===== src/rtl/mem_arbiter.sv =====
// mem_arbiter: round-robin arbiter sharing one data-memory port between fetch (F) and load/store (L)
// Ports:
//   clk, rst                       clock, asynchronous active-high reset
//   f_req/f_addr                   fetch read request (held until f_gnt)
//   f_gnt/f_rvalid/f_rdata         fetch grant pulse, read-data valid pulse, read data
//   l_req/l_we/l_addr/l_wdata      load/store request (held until l_gnt)
//   l_gnt/l_rvalid/l_rdata         load/store grant pulse, read-data valid pulse, read data
//   m_addr/m_wd/m_mw/m_mr/m_rd     memory address, write data, write/read strobes, read data
//   busy                           high whenever an access is in progress
module mem_arbiter #(
  parameter int WIDTH  = 32,
  parameter int ADDR_W = 15,
  parameter int LAT    = 2
) (
  input  logic              clk,
  input  logic              rst,
  input  logic              f_req,
  input  logic [ADDR_W-1:0] f_addr,
  output logic              f_gnt,
  output logic              f_rvalid,
  output logic [WIDTH-1:0]  f_rdata,
  input  logic              l_req,
  input  logic              l_we,
  input  logic [ADDR_W-1:0] l_addr,
  input  logic [WIDTH-1:0]  l_wdata,
  output logic              l_gnt,
  output logic              l_rvalid,
  output logic [WIDTH-1:0]  l_rdata,
  output logic [ADDR_W-1:0] m_addr,
  output logic [WIDTH-1:0]  m_wd,
  output logic              m_mw,
  output logic              m_mr,
  input  logic [WIDTH-1:0]  m_rd,
  output logic              busy
);
  typedef enum logic [1:0] {IDLE, ISSUE, WAIT, RESP} state_t;
  state_t state_q, state_d;
  logic last_l_q, last_l_d, win_l_q, win_l_d;
  logic [3:0] cnt_q, cnt_d;
  logic f_gnt_q, f_gnt_d, l_gnt_q, l_gnt_d, mr_q, mr_d, mw_q, mw_d;
  logic f_rv_q, f_rv_d, l_rv_q, l_rv_d;
  logic [ADDR_W-1:0] addr_q, addr_d;
  logic [WIDTH-1:0] wd_q, wd_d, f_rd_q, f_rd_d, l_rd_q, l_rd_d;
  logic pick_l, pick_we;
  // L wins when it is the only requester, or on contention when F was granted last
  assign pick_l  = l_req & (~f_req | ~last_l_q);
  assign pick_we = pick_l & l_we;
  always_comb begin
    state_d  = state_q;
    last_l_d = last_l_q;
    win_l_d  = win_l_q;
    cnt_d    = cnt_q;
    f_gnt_d  = 1'b0;
    l_gnt_d  = 1'b0;
    mr_d     = 1'b0;
    mw_d     = 1'b0;
    f_rv_d   = 1'b0;
    l_rv_d   = 1'b0;
    addr_d   = addr_q;
    wd_d     = wd_q;
    f_rd_d   = f_rd_q;
    l_rd_d   = l_rd_q;
    case (state_q)
      IDLE: if (f_req | l_req) begin
        state_d  = ISSUE;
        last_l_d = pick_l;
        win_l_d  = pick_l;
        f_gnt_d  = ~pick_l;
        l_gnt_d  = pick_l;
        mr_d     = ~pick_we;
        mw_d     = pick_we;
        addr_d   = pick_l ? l_addr : f_addr;
        wd_d     = pick_we ? l_wdata : wd_q;
      end
      // mw_q is still high during ISSUE, so it tells a write from a read here
      ISSUE: begin
        state_d = mw_q ? IDLE : WAIT;
        cnt_d   = 4'(LAT - 1);
      end
      // the last WAIT cycle is exactly LAT cycles after ISSUE, when m_rd is valid
      WAIT: if (cnt_q == 4'd0) begin
        state_d = RESP;
        f_rv_d  = ~win_l_q;
        l_rv_d  = win_l_q;
        f_rd_d  = win_l_q ? f_rd_q : m_rd;
        l_rd_d  = win_l_q ? m_rd : l_rd_q;
      end else begin
        cnt_d = cnt_q - 4'd1;
      end
      default: state_d = IDLE;
    endcase
  end
  always_ff @(posedge clk or posedge rst) begin
    if (rst) begin
      state_q  <= IDLE;
      last_l_q <= 1'b1;
      win_l_q  <= 1'b0;
      cnt_q    <= '0;
      f_gnt_q  <= 1'b0;
      l_gnt_q  <= 1'b0;
      mr_q     <= 1'b0;
      mw_q     <= 1'b0;
      f_rv_q   <= 1'b0;
      l_rv_q   <= 1'b0;
      addr_q   <= '0;
      wd_q     <= '0;
      f_rd_q   <= '0;
      l_rd_q   <= '0;
    end else begin
      state_q  <= state_d;
      last_l_q <= last_l_d;
      win_l_q  <= win_l_d;
      cnt_q    <= cnt_d;
      f_gnt_q  <= f_gnt_d;
      l_gnt_q  <= l_gnt_d;
      mr_q     <= mr_d;
      mw_q     <= mw_d;
      f_rv_q   <= f_rv_d;
      l_rv_q   <= l_rv_d;
      addr_q   <= addr_d;
      wd_q     <= wd_d;
      f_rd_q   <= f_rd_d;
      l_rd_q   <= l_rd_d;
    end
  end
  assign f_gnt    = f_gnt_q;
  assign l_gnt    = l_gnt_q;
  assign f_rvalid = f_rv_q;
  assign l_rvalid = l_rv_q;
  assign f_rdata  = f_rd_q;
  assign l_rdata  = l_rd_q;
  assign m_addr   = addr_q;
  assign m_wd     = wd_q;
  assign m_mr     = mr_q;
  assign m_mw     = mw_q;
  assign busy     = state_q != IDLE;
endmodule


===== config.mk =====
export PLATFORM = ihp-sg13g2
export DESIGN_NAME = mem_arbiter
export DESIGN_NICKNAME = d
export VERILOG_FILES = /design/src/rtl/mem_arbiter.sv
export SDC_FILE = /design/constraint.sdc
export NUM_CORES = 1
export LEC_CHECK = 0
export ABC_AREA = 1
export BUFFER_PORTS_ARGS = -buffer_cell sg13g2_buf_2
export CORE_ASPECT_RATIO = 1.25
export CORE_MARGIN = 24
export CORE_UTILIZATION = 50
export CTS_BUF_LIST = sg13g2_buf_4 sg13g2_buf_8
export DETAILED_ROUTE_END_ITERATION = 10
export GPL_TIMING_DRIVEN = 1
export HOLD_SLACK_MARGIN = 0.12
export PLACE_DENSITY_LB_ADDON = 0.3
export SKIP_CTS_REPAIR_TIMING = 1
export SLEW_MARGIN = 40
export SYNTH_ARGS = -nofsm -noshare
export SYNTH_HDL_FRONTEND = slang
export SYNTH_SLANG_ARGS = --single-unit

===== constraint.sdc =====
create_clock -name clk -period 5.68 [get_ports clk]
set_input_delay 0.568 -clock clk [delete_from_list [all_inputs] [get_ports clk]]
set_output_delay 0.568 -clock clk [all_outputs]
set_load 0.02 [all_outputs]

# --- Word level (Yosys, flattened, before mapping) ---
# Index checks and enable logic that the tools add are counted.
totals:
  inputBits: 99
  register_bits: 125
  output_inout_bits: 118
  wordCells: 58
classes:
  mux: 19
  n_bitwise: 9
  n_reduce_logical: 10
  eq_ne: 5
  n_addsub: 1
ops:
  columns: ["op", "count"]
  rows:
  - ["two-way mux 15 bit", 1]
  - ["two-way mux 1 bit", 12]
  - ["AND reduction 3 bit", 3]
  - ["one-hot mux 4 bit (2 select lines)", 1]
  - ["two-way mux 2 bit", 3]
  - ["!= test 2 bit, second input constant", 3]
  - ["one-hot mux 2 bit (3 select lines)", 1]
  - ["AND reduction 2 bit", 3]
  - ["NOT 1 bit", 5]
  - ["zero test 4 bit", 1]
  - ["two-way mux 4 bit", 1]
  - ["nonzero test 2 bit", 2]
  - ["subtractor 4 x 1 -> 4 bit, second input constant", 1]
  - ["AND 1 bit", 2]
  - ["equality test 2 x 1 -> 1 bit, second input constant", 1]
  - ["equality test 2 bit, second input constant", 1]
  - ["zero test 2 bit", 1]
  - ["OR 1 bit", 2]

# --- Logic depth before layout (Yosys ltp) ---
# Gate-level depths: netlist (run 1).
depth:
  depth_word: 7
  depth_mapped: 8
  mapped_depth_nobuf: 6

# --- Worst setup path before layout (run 1) ---
# No wires, ideal clock.
synth_timing:
  path_kind: "input to register"
  startpoint: "in f_req"
  endpoint: "reg wd_q[10] (netlist: m_wd[10])"
  arrival_ns: 1.109
  cell_stages: 7
  setup_time_ns: 0.126
  n_path_buf: 2
  setup_slack_ns: 4.445
  t_required_ns: 5.554
  path_cell_list: "nand2_1 > nand2_2 > nor3_2 > buf_8 > buf_8 > nand2_1 > o21ai_1"
synth_via:
  elab_chain_cells: 5
  elab_cells_between_ends: 6
  cone_classes: "bitwise (5); reduce/logical (1)"
synth_lines:
  columns: ["element", "line_no", "text"]
  rows:
  - ["start, declared", "17", "input logic f_req,"]
  - ["NOT 1 bit", "46", "assign pick_l = l_req & (~f_req | ~last_l_q);"]
  - ["OR 1 bit", "46", null]
  - ["AND 1 bit", "46", null]
  - ["AND 1 bit", "47", "assign pick_we = pick_l & l_we;"]
  - ["AND reduction 3 bit (no line) (*)", null, null]
  - ["end signal, assigned", "121", "wd_q <= wd_d;"]
  - ["end, declared", "43", "logic [WIDTH-1:0] wd_q, wd_d, f_rd_q, f_rd_d, l_rd_q, l_rd_d;"]
# Every way passes the cells marked *; elsewhere a longest branch is shown, timed or not.
# A chain may end at the register's enable or synchronous reset.

# --- Final worst setup path (run 1) ---
layout_timing:
  startpoint: "in f_req"
  endpoint: "reg wd_q[25] (netlist: m_wd[25])"
# The elaborated chain is that of the path after synthesis.

==> results.yml, run 1 <==
grt:
  antenna_found_initial: 0
  grt_pass1_wl_um: 35000
  grt_max_degree: 17
  grt_overflow_total: 0
  grt_pass1_vias: 4944
  grt_usage_pct: 8.67
final_layout:
  diodes: 0
  area_delta_synth_final_pct: 29.8
  drive_gt1_share_pct: 31.7
  fillers: 921
  num-nets-final: 958
  final_common_cell: "buf_2"
  instances_no_fill: 860
  final_area_sq_um: 12900
  mostFrequentLayoutCells: "buf_2, nand2_1, dfrbpq_1"
floorplanning:
  start_util_pct: 52.1
  core_area_sq_um: 19000
  die_w_um: 174
  row_count: 40
  dieArea_sq_um: 35700
  tap_cells: 0
  io_pins: 217
  die_h_um: 205
critical_path:
  crit_family: "buffers and inverters"
  path_depth: 11
  critPathSlowestCell: "nor3_2"
  crit_chain: "buf_2 -> nand2_1 -> nand2_2 -> nor3_2 -> buf_1 -> buf_1 -> buf_1 -> buf_1 -> buf_1 -> nand2_1 -> o21ai_1"
  timing.rr.end: "m_wd[25]"
  required_ns: 5.85
  critPathCapture: "m_wd[25]"
  r2r_slack_ns: 3.93
  crit_fanout: 8
  r2r_cells: 10
  crit_start: "f_req"
  startpoint_type: "input port"
  crit_path_end_kind: "flop"
  crit_type: "input port to flop"
  critPathArrivalTime_ns: 1.96
  cpPeakStageDelay_ns: 0.19
  worst_path_most_repeated_cell: "buf_1"
  reg2reg_from: "state_q[0]"
  cp.buffers_inverters: 6
pwr:
  max-vdd-ir-drop_v: 0.00614
  powerDensity_nw_per_um2: 304
  power_leakage_nw: 479
status:
  status: "finished with violations"
  violations: "fanout limit"
sta:
  worst_pin_slew_ns: 0.572
  setup_violations: 0
  relSlewSlack_pct: 77.2
  drv_fanout: 1
  setup_tns_ns: 0
  hold_viol: 0
  grt_setup_unrepaired: "no"
  slew_violations: 0
  max_freq_mhz: 559
  fin_crit_sh_pct: 31.5
  final.setup_skew_ns: 0.00539
  fin_crit_ns: 1.79
yosys:
  avgSynthCellArea_sq_um: 17.7
  ys_seq_area_share_pct: 61.8
  syn_inst: 561
  synth_area_sq_um: 9910
  ys_warn_count: 1
  yosysUniqueCellTypes: 20
  syn_nets: 660
  ys_ff_latch: 125
cts:
  tritoncts: "done"
  clk_latency_ns: 0.30
  cts_root_buf: "buf_8"
  path_clk_slew_ns: 0.02
  clock-sinks: 125
  ctsLongestPathBuffers: 3
  cts-htree-levels: 5
  cts_made_buffers: 49
placed_design:
  dp.final_hpwl_um: 18600
  place_inst: 808
  port_buffers: 216
  place_congestion: 0.598
  place_area_sq_um: 11700
drt:
  detail-route-antenna-nets: 0
  totalWireLength_um: 23300
  route.metal3.wl_um: 10300
  drc: 0
  route.metal4.wl_um: 416
  wl_per_cell_um: 27.1
  firstDrtPassIters: 4
  wl_metal2_um: 12600
  vias: 4775
  viasPerCell: 5.55
  drt_iter0_markers: 275
min_path:
  hold_path_class: "flop to flop"
flow_run:
  drv_cap: 0
==> sequential cells by signal, indices dropped and copies added, names as in the netlist <==
name      flops
win_l_q       1
cnt_q         4
last_l_q      1
l_gnt         1
m_mr          1
f_gnt         1
f_rdata      32
l_rvalid      1
l_rdata      32
m_addr       15
state_q       2
f_rvalid      1
m_mw          1
m_wd         32
==> cells in the mapped netlist <==
| cell | instances | area [sq um] |
|---|---|---|
| buf_2 | 12 | 109 |
| nor3_2 | 1 | 16.3 |
| buf_8 | 7 | 165 |
| nor3_1 | 1 | 9.07 |
| nand4_1 | 2 | 21.8 |
| inv_1 | 46 | 250 |
| a21oi_1 | 31 | 281 |
| nor2_1 | 17 | 123 |
| buf_1 | 3 | 21.8 |
| nand3_1 | 70 | 635 |
| nand2_2 | 1 | 10.9 |
| dfrbpq_1 | 125 | 6120 |
| buf_16 | 6 | 272 |
| o21ai_1 | 37 | 336 |
| buf_4 | 6 | 87.1 |
| nand2_1 | 188 | 1360 |
| nor2_2 | 3 | 32.7 |
| inv_2 | 3 | 21.8 |
| xnor2_1 | 1 | 14.5 |
| a21o_1 | 1 | 12.7 |
==> worst reg2reg max path: stages, from the launching register on <==
cell and delay, ns:
dfrbpq_1 0.19, nor2_1 0.13, inv_1 0.11, nor3_2 0.20
buf_1 0.19, buf_1 0.16, buf_1 0.17, buf_1 0.17
buf_1 0.17, nand2_1 0.08, o21ai_1 0.04
==> through the flow <==
step / setup WS (ns) / power, mW / utilization [%] / hold slack [ns]
final: 3.89 / 3.91 / 67.6 / 0.274
after global routing: 3.72 / 4.11 / 67.6 / 0.285
after CTS: 3.90 / 3.94 / 67.6 / 0.277
after detailed placement: 3.59 / 3.01 / 61.5 / 0.269
after global placement: 3.66 / 2.98 / 61.5 / 0.265
after floorplan: 2.77 / 2.59 / - / 0.254
==> worst min-delay path by stage <==
stage                  start  endpoint  slack [ns]  depth (start not counted)
detailed placement  cnt_q[3]  cnt_q[3]        0.27                          2
floorplan           cnt_q[3]  cnt_q[3]        0.25                          2
CTS                 cnt_q[3]  cnt_q[3]        0.28                          2
global placement    cnt_q[3]  cnt_q[3]        0.27                          2
global route        cnt_q[3]  cnt_q[3]        0.28                          2
finish              cnt_q[3]  cnt_q[3]        0.27                          2
==> cells by family (layout without fill, tap and decap cells) <==
logic type / after synthesis / count (layout) / synth area share [%]
flops: 125 / 125 / 61.8
xor+xnor: 1 / 1 / 0.146
simple gates: 283 / 283 / 22.3
buf+inv: 83 / 382 / 9.36
compound gates: 69 / 69 / 6.35
==> final cells by class <==
cell class	count	area, sq um	share of cell area [%]
inverters	49	272	2.12
multi-input cells	353	2860	22.2
repair buffers	281	2430	18.9
clock inverters	3	16.3	0.127
flip-flops and latches	125	6120	47.6
clock buffers	49	1160	8.99
==> per-layer routing <==
layer,track usage [%],part of all wire [%]
Metal2,21.8,54
Metal3,13.7,44
Metal4,0.137,1.8
Metal5,0,0.060
==> power by group <==
group          internal, mW  switching, mW
Sequential             1.78          0.148
Clock                 0.630          0.282
Combinational         0.396          0.676
Total                  2.80           1.11
Power figures use the tool's default switching activity.
==> run 2: changes to the inputs <==
--- a/config.mk
+++ b/config.mk
@@ -5,7 +5,7 @@
 export SDC_FILE = /design/constraint.sdc
 export NUM_CORES = 1
 export LEC_CHECK = 0
-export ABC_AREA = 1
+export ABC_AREA = 0
 export BUFFER_PORTS_ARGS = -buffer_cell sg13g2_buf_2
 export CORE_ASPECT_RATIO = 1.25
 export CORE_MARGIN = 24
==> constraint.sdc (replaced) <==
create_clock -name clk -period 1.8 [get_ports clk]
set_input_delay 0.18 -clock clk [delete_from_list [all_inputs] [get_ports clk]]
set_output_delay 0.18 -clock clk [all_outputs]
set_load 0.02 [all_outputs]
==> run 2 against run 1 <==
- the run still ends with fanout limit unresolved
- setup slack worse by 3.7 ns
- clock-buffer cell count unchanged
- first-iteration DRC count fell by 10%
- non-clock buffer count up 69
- utilization grew 9.9 points
- hold slack worse by 0.16 ns
- register-to-register slack worse by 3.8 ns
- sequential share of layout area shrank 3.0 points
- global-route usage down 0.43 points
- largest power group unchanged
==> results.yml, run 2 <==
min_path:
  hold_path_class: "input port to flop"
  hold_start: "l_addr[11]"
final_layout:
  mostFrequentLayoutCells: "buf_2, dfrbpq_1, mux2_1"
  area_delta_synth_final_pct: 51.9
  drive_gt1_share_pct: 38.6
  final_area_sq_um: 13700
  num-nets-final: 823
  final_common_cell: "buf_2"
  diodes: 0
pwr:
  power_leakage_nw: 399
  p_int_mw: 9.38
  p_clk_share_pct: 23.1
  max-vdd-ir-drop_v: 0.0114
  seqPwrFrac_pct: 48.0
  power_frac_comb_pct: 28.9
  sw_frac_of_total_pct: 25.5
  powerDensity_nw_per_um2: 917
  netSwitchingPower_mw: 3.20
yosys:
  avgSynthCellArea_sq_um: 26.4
  synth_top_area_share_pct: 67.8
  syn_nets: 441
  ys_seq_area_share_pct: 67.8
  ys_warn_count: 1
  synthFlopType: "dfrbpq_1"
  yosysUniqueCellTypes: 23
  synthTopCellsByArea: "dfrbpq_1, mux2_1, a22oi_1"
  ys_ff_latch: 125
  yosysTopAreaCell: "dfrbpq_1"
  yosysMostFrequentCell: "dfrbpq_1"
  syn_inst: 342
  synth_area_sq_um: 9030
  netlist_top_cells_count: "dfrbpq_1, mux2_1, inv_1, nand2_1, a22oi_1"
grt:
  grt_pass1_wl_um: 30000
  antenna_found_initial: 0
  grt_max_degree: 17
  grt_overflow_total: 0
  grt_pass1_vias: 3892
  grt_usage_pct: 8.24
status:
  status: "finished with violations"
  violations: "fanout limit"
sta:
  grt_setup_unrepaired: "no"
  slew_violations: 0
  final.setup_skew_ns: 0.00679
  drv_fanout: 1
  worst_pin_slew_ns: 0.385
  max_freq_mhz: 612
  relSlewSlack_pct: 84.6
  setup_violations: 0
  setup_tns_ns: 0
  hold_viol: 0
  fin_crit_ns: 1.63
  fin_crit_sh_pct: 90.7
  holdWs_ns: 0.112
cts:
  clk_latency_ns: 0.30
  cts-htree-levels: 5
  path_clk_slew_ns: 0.02
  cts_root_buf: "buf_8"
  ctsLongestPathBuffers: 3
  cts_made_buffers: 49
  clock-sinks: 125
  tritoncts: "done"
critical_path:
  critPathSlowestCell: "dlygate4sd3_1"
  crit_type: "flop to flop"
  startpoint_type: "flop"
  worst_path_most_repeated_cell: "buf_1"
  required_ns: 1.97
  reg2reg_from: "state_q[0]"
  critPathArrivalTime_ns: 1.81
  crit_fanout: 8
  crit_start: "state_q[0]"
  crit_chain: "buf_1 -> nor2_1 -> o21ai_1 -> buf_1 -> a21oi_1 -> a22oi_1 -> dlygate4sd3_1"
  crit_path_end_kind: "flop"
  cpPeakStageDelay_ns: 0.39
drt:
  firstDrtPassIters: 4
  drc: 0
  route.metal4.wl_um: 374
  viasPerCell: 5.75
  detail-route-antenna-nets: 0
  vias: 4168
  route.metal3.wl_um: 9770
  wl_per_cell_um: 33.7
  totalWireLength_um: 24400
  wl_metal2_um: 14300
  drt_iter0_markers: 247
floorplanning:
  row_count: 39
  dieArea_sq_um: 33400
  die_w_um: 168
  start_util_pct: 51.1
  die_h_um: 198
  io_pins: 217
  core_area_sq_um: 17700
  tap_cells: 0
placed_design:
  dp.final_hpwl_um: 16700
  place_congestion: 0.587
  port_buffers: 216
  place_area_sq_um: 11000
flow_run:
  drv_cap: 0
run 2: cell count changes after synthesis, sizes merged, moves of 3 or more:
cell and delta:
nand2 -170, mux2 +96, inv -29, buf -15
nand3 -67, nor2 -12, a22oi +16, o21ai -32
nand2b +4, a21o +3, a21oi -16
run 2: logic make-up after synthesis:
| family | after synthesis | synth area share, % |
|---|---|---|
| buf+inv | 39 | 4.36 |
| mux | 96 | 19.3 |
| flops | 125 | 67.8 |
| compound gates | 40 | 4.49 |
| simple gates | 42 | 4.02 |
run 2: area by class of cell:
| type | count | area [sq um] |
|---|---|---|
| clock buffers | 49 | 1160 |
| clock inverters | 3 | 16.3 |
| fillers | 625 | 3970 |
| inverters | 20 | 111 |
| multi-input cells | 178 | 2520 |
| flip-flops and latches | 125 | 6120 |
| repair buffers | 350 | 3800 |
run 2: final timing paths:
path | endpoint | slack, ns | cells past startpoint
setup reg to reg | m_addr[12] | 0.17 | 7
setup / recovery | m_addr[12] | 0.17 | 7
max in group asynchronous | l_rdata[8] | 1.07 | 5
hold / removal | m_addr[11] | 0.11 | 3
min in group asynchronous | f_rdata[13] | 0.25 | 3
hold reg to reg | state_q[1] | 0.27 | 1
run 2: stage by stage:
step | utilization, % | power [mW] | setup slack, ns | cells
2_1_floorplan | - | 7.93 | 0.316 | 342
3_3_place_gp | 62.4 | 9.25 | 0.534 | 581
3_5_place_dp | 62.4 | 9.33 | 0.455 | 581
4_1_cts | 69.1 | 12.2 | 0.461 | 633
5_1_grt | 77.6 | 13.1 | 0.0233 | 725
6_report | 77.6 | 12.6 | 0.167 | 725
run 2: routing by layer:
layer / GRT usage, % / part of all wire, % / vias up
Metal1: - / - / 2063
Metal2: 21.0 / 58 / 2020
Metal3: 12.9 / 40 / 85
Metal4: 0 / 1.5 / 0
Metal5: 0 / 0 / -
run 2: worst max-delay path: cells and delay by family (launching register included):
kind	cells	cell delay, ns
AND/OR/NAND/NOR	1	0.16
buffers and inverters	3	0.72
AO/OA/AOI/OAI	3	0.45
flip-flops	1	0.18
run 2: power by group through the flow:
| stage | Sequential [mW] | Combinational [mW] | Clock (mW) |
|---|---|---|---|
| finish | 6.05 | 3.64 | 2.91 |
| global route | 6.14 | 3.88 | 3.06 |
| CTS | 6.03 | 3.30 | 2.90 |
| detailed placement | 6.05 | 3.28 | 0 |
| global placement | 6.01 | 3.23 | 0 |
| floorplan | 6.66 | 1.26 | 0 |
==> run 3: changes to the inputs <==
==> constraint.sdc (replaced) <==
create_clock -name clk -period 1.8 [get_ports clk]
set_input_delay 0 -clock clk [delete_from_list [all_inputs] [get_ports clk]]
set_output_delay 0 -clock clk [all_outputs]
set_load 0.02 [all_outputs]
==> run 3 against run 2 <==
- the flow still finishes with violations (fanout limit)
- global-route usage fell by 0.062 points
- combinational power grew 2%
- first-iteration DRC count down 4.0%
- sequential power about the same
- total power is 0.75% higher
- setup slack worse by 0.10 ns
- flip-flop and latch count unchanged
- clock-buffer cell count did not move
- cell count up 1.8%
- clock power barely moved
==> results.yml, run 3 (synthesized netlist as in run 2, its figures left out) <==
status:
  status: "finished with violations"
  violations: "fanout limit"
grt:
  grt_pass1_wl_um: 30100
  antenna_found_initial: 0
  grt_pass1_vias: 3925
  grt_usage_pct: 8.18
  grt_overflow_total: 0
  grt_max_degree: 17
cts:
  path_clk_slew_ns: 0.02
  clk_latency_ns: 0.30
  clock-sinks: 125
  cts-htree-levels: 5
  tritoncts: "done"
  cts_root_buf: "buf_8"
  ctsLongestPathBuffers: 3
  cts_made_buffers: 49
critical_path:
  worst_path_most_repeated_cell: "buf_1"
  crit_chain: "buf_1 -> nor2_1 -> o21ai_1 -> buf_2 -> buf_1 -> a21oi_1 -> a22oi_1 -> dlygate4sd3_1"
  startpoint_type: "flop"
  critPathArrivalTime_ns: 1.91
  crit_family: "buffers and inverters"
  crit_fanout: 8
  cpPeakStageDelay_ns: 0.41
  cp.buffers_inverters: 4
  required_ns: 1.97
  crit_path_end_kind: "flop"
  crit_type: "flop to flop"
  critPathSlowestCell: "dlygate4sd3_1"
placed_design:
  place_inst: 585
  dp.final_hpwl_um: 16500
  dp_slack_ns: 0.420
  port_buffers: 216
  place_congestion: 0.580
pwr:
  power_mw: 12.7
  powerDensity_nw_per_um2: 914
  max-vdd-ir-drop_v: 0.0129
  power_leakage_nw: 395
floorplanning:
  tap_cells: 0
  core_area_sq_um: 17700
  dieArea_sq_um: 33400
  row_count: 39
  io_pins: 217
  die_w_um: 168
  die_h_um: 198
  start_util_pct: 51.1
sta:
  setup_violations: 0
  fin_ws_ns: 0.0666
  fin_crit_ns: 1.73
  hold_viol: 0
  slew_violations: 0
  worst_pin_slew_ns: 0.256
  fin_crit_sh_pct: 96.3
  final.setup_skew_ns: 0.00822
  holdWs_ns: 0.103
  drv_fanout: 1
  max_freq_mhz: 577
  relSlewSlack_pct: 89.8
drt:
  wl_metal2_um: 13800
  route.metal4.wl_um: 501
  firstDrtPassIters: 4
  vias: 4216
  drt_iter0_markers: 237
  drc: 0
  detail-route-antenna-nets: 0
  wl_per_cell_um: 33.0
  totalWireLength_um: 24300
  viasPerCell: 5.71
  route.metal3.wl_um: 9990
final_layout:
  fillers: 606
  drive_gt1_share_pct: 37.4
  area_delta_synth_final_pct: 53.6
  multi_input_area_sq_um: 2520
  mostFrequentLayoutCells: "buf_2, dfrbpq_1, dlygate4sd3_1"
  regArea_sq_um: 6120
  num-nets-final: 836
  instances_no_fill: 738
  diodes: 0
  final_common_cell: "buf_2"
flow_run:
  drv_cap: 0
min_path:
  hold_path_class: "input port to async pin"
[run 3: cell types whose count changed in the layout (fill, tap and decap cells not counted)]
cell	change
buf_1	+8
buf_4	-3
buf_2	-1
dlygate4sd3_1	+9
[run 3: where the power goes]
| group | total (mW) | switching, mW | internal (mW) |
|---|---|---|---|
| combinational | 3.73 | 1.84 | 1.88 |
| sequential | 6.05 | 0.471 | 5.57 |
| clock | 2.91 | 0.918 | 1.99 |
[run 3: layout make-up]
cell class                      instances  area share (%)
Timing Repair Buffer                  363            28.5
Multi-Input combinational cell        178            18.1
Sequential cell                       125            44.1
Inverter                               20           0.798
Clock buffer                           49            8.33
Clock inverter                          3           0.118
[run 3: worst register-to-register path, stage by stage, from the launching register on]
cell and delay, ns:
dfrbpq_1 0.18, buf_1 0.13, nor2_1 0.17, o21ai_1 0.19
buf_2 0.17, buf_1 0.15, a21oi_1 0.13, a22oi_1 0.08
dlygate4sd3_1 0.41
[run 3: final timing paths]
path	from	end	slack (ns)	depth (start not counted)
worst min register to register	m_mw	state_q[1]	0.27	1
min in group clk	l_wdata[19]	m_wd[19]	0.26	3
max in group asynchronous	rst	m_addr[8]	1.17	5
worst max-delay path	state_q[0]	m_addr[0]	0.07	8
worst max register to register	state_q[0]	m_addr[0]	0.07	8
worst min-delay path	rst	l_rdata[4]	0.10	3
[run 3: layer usage]
layer	global-route usage, %	share of wire, %	vias to the layer above
Metal1	-	-	2097
Metal2	20.6	57	2034
Metal3	12.9	41	85
Metal4	0	2.1	0
Metal5	0	0	-
[run 3: metrics by stage]
| stage | util [%] | TNS [ns] | instance area, sq um |
|---|---|---|---|
| floorplan | - | 0 | 9040 |
| global route | 78.4 | -0.0614 | 13900 |
| detailed placement | 62.5 | 0 | 11100 |
| CTS | 69.1 | 0 | 12200 |
| finish | 78.4 | 0 | 13900 |
| global placement | 62.5 | 0 | 11100 |
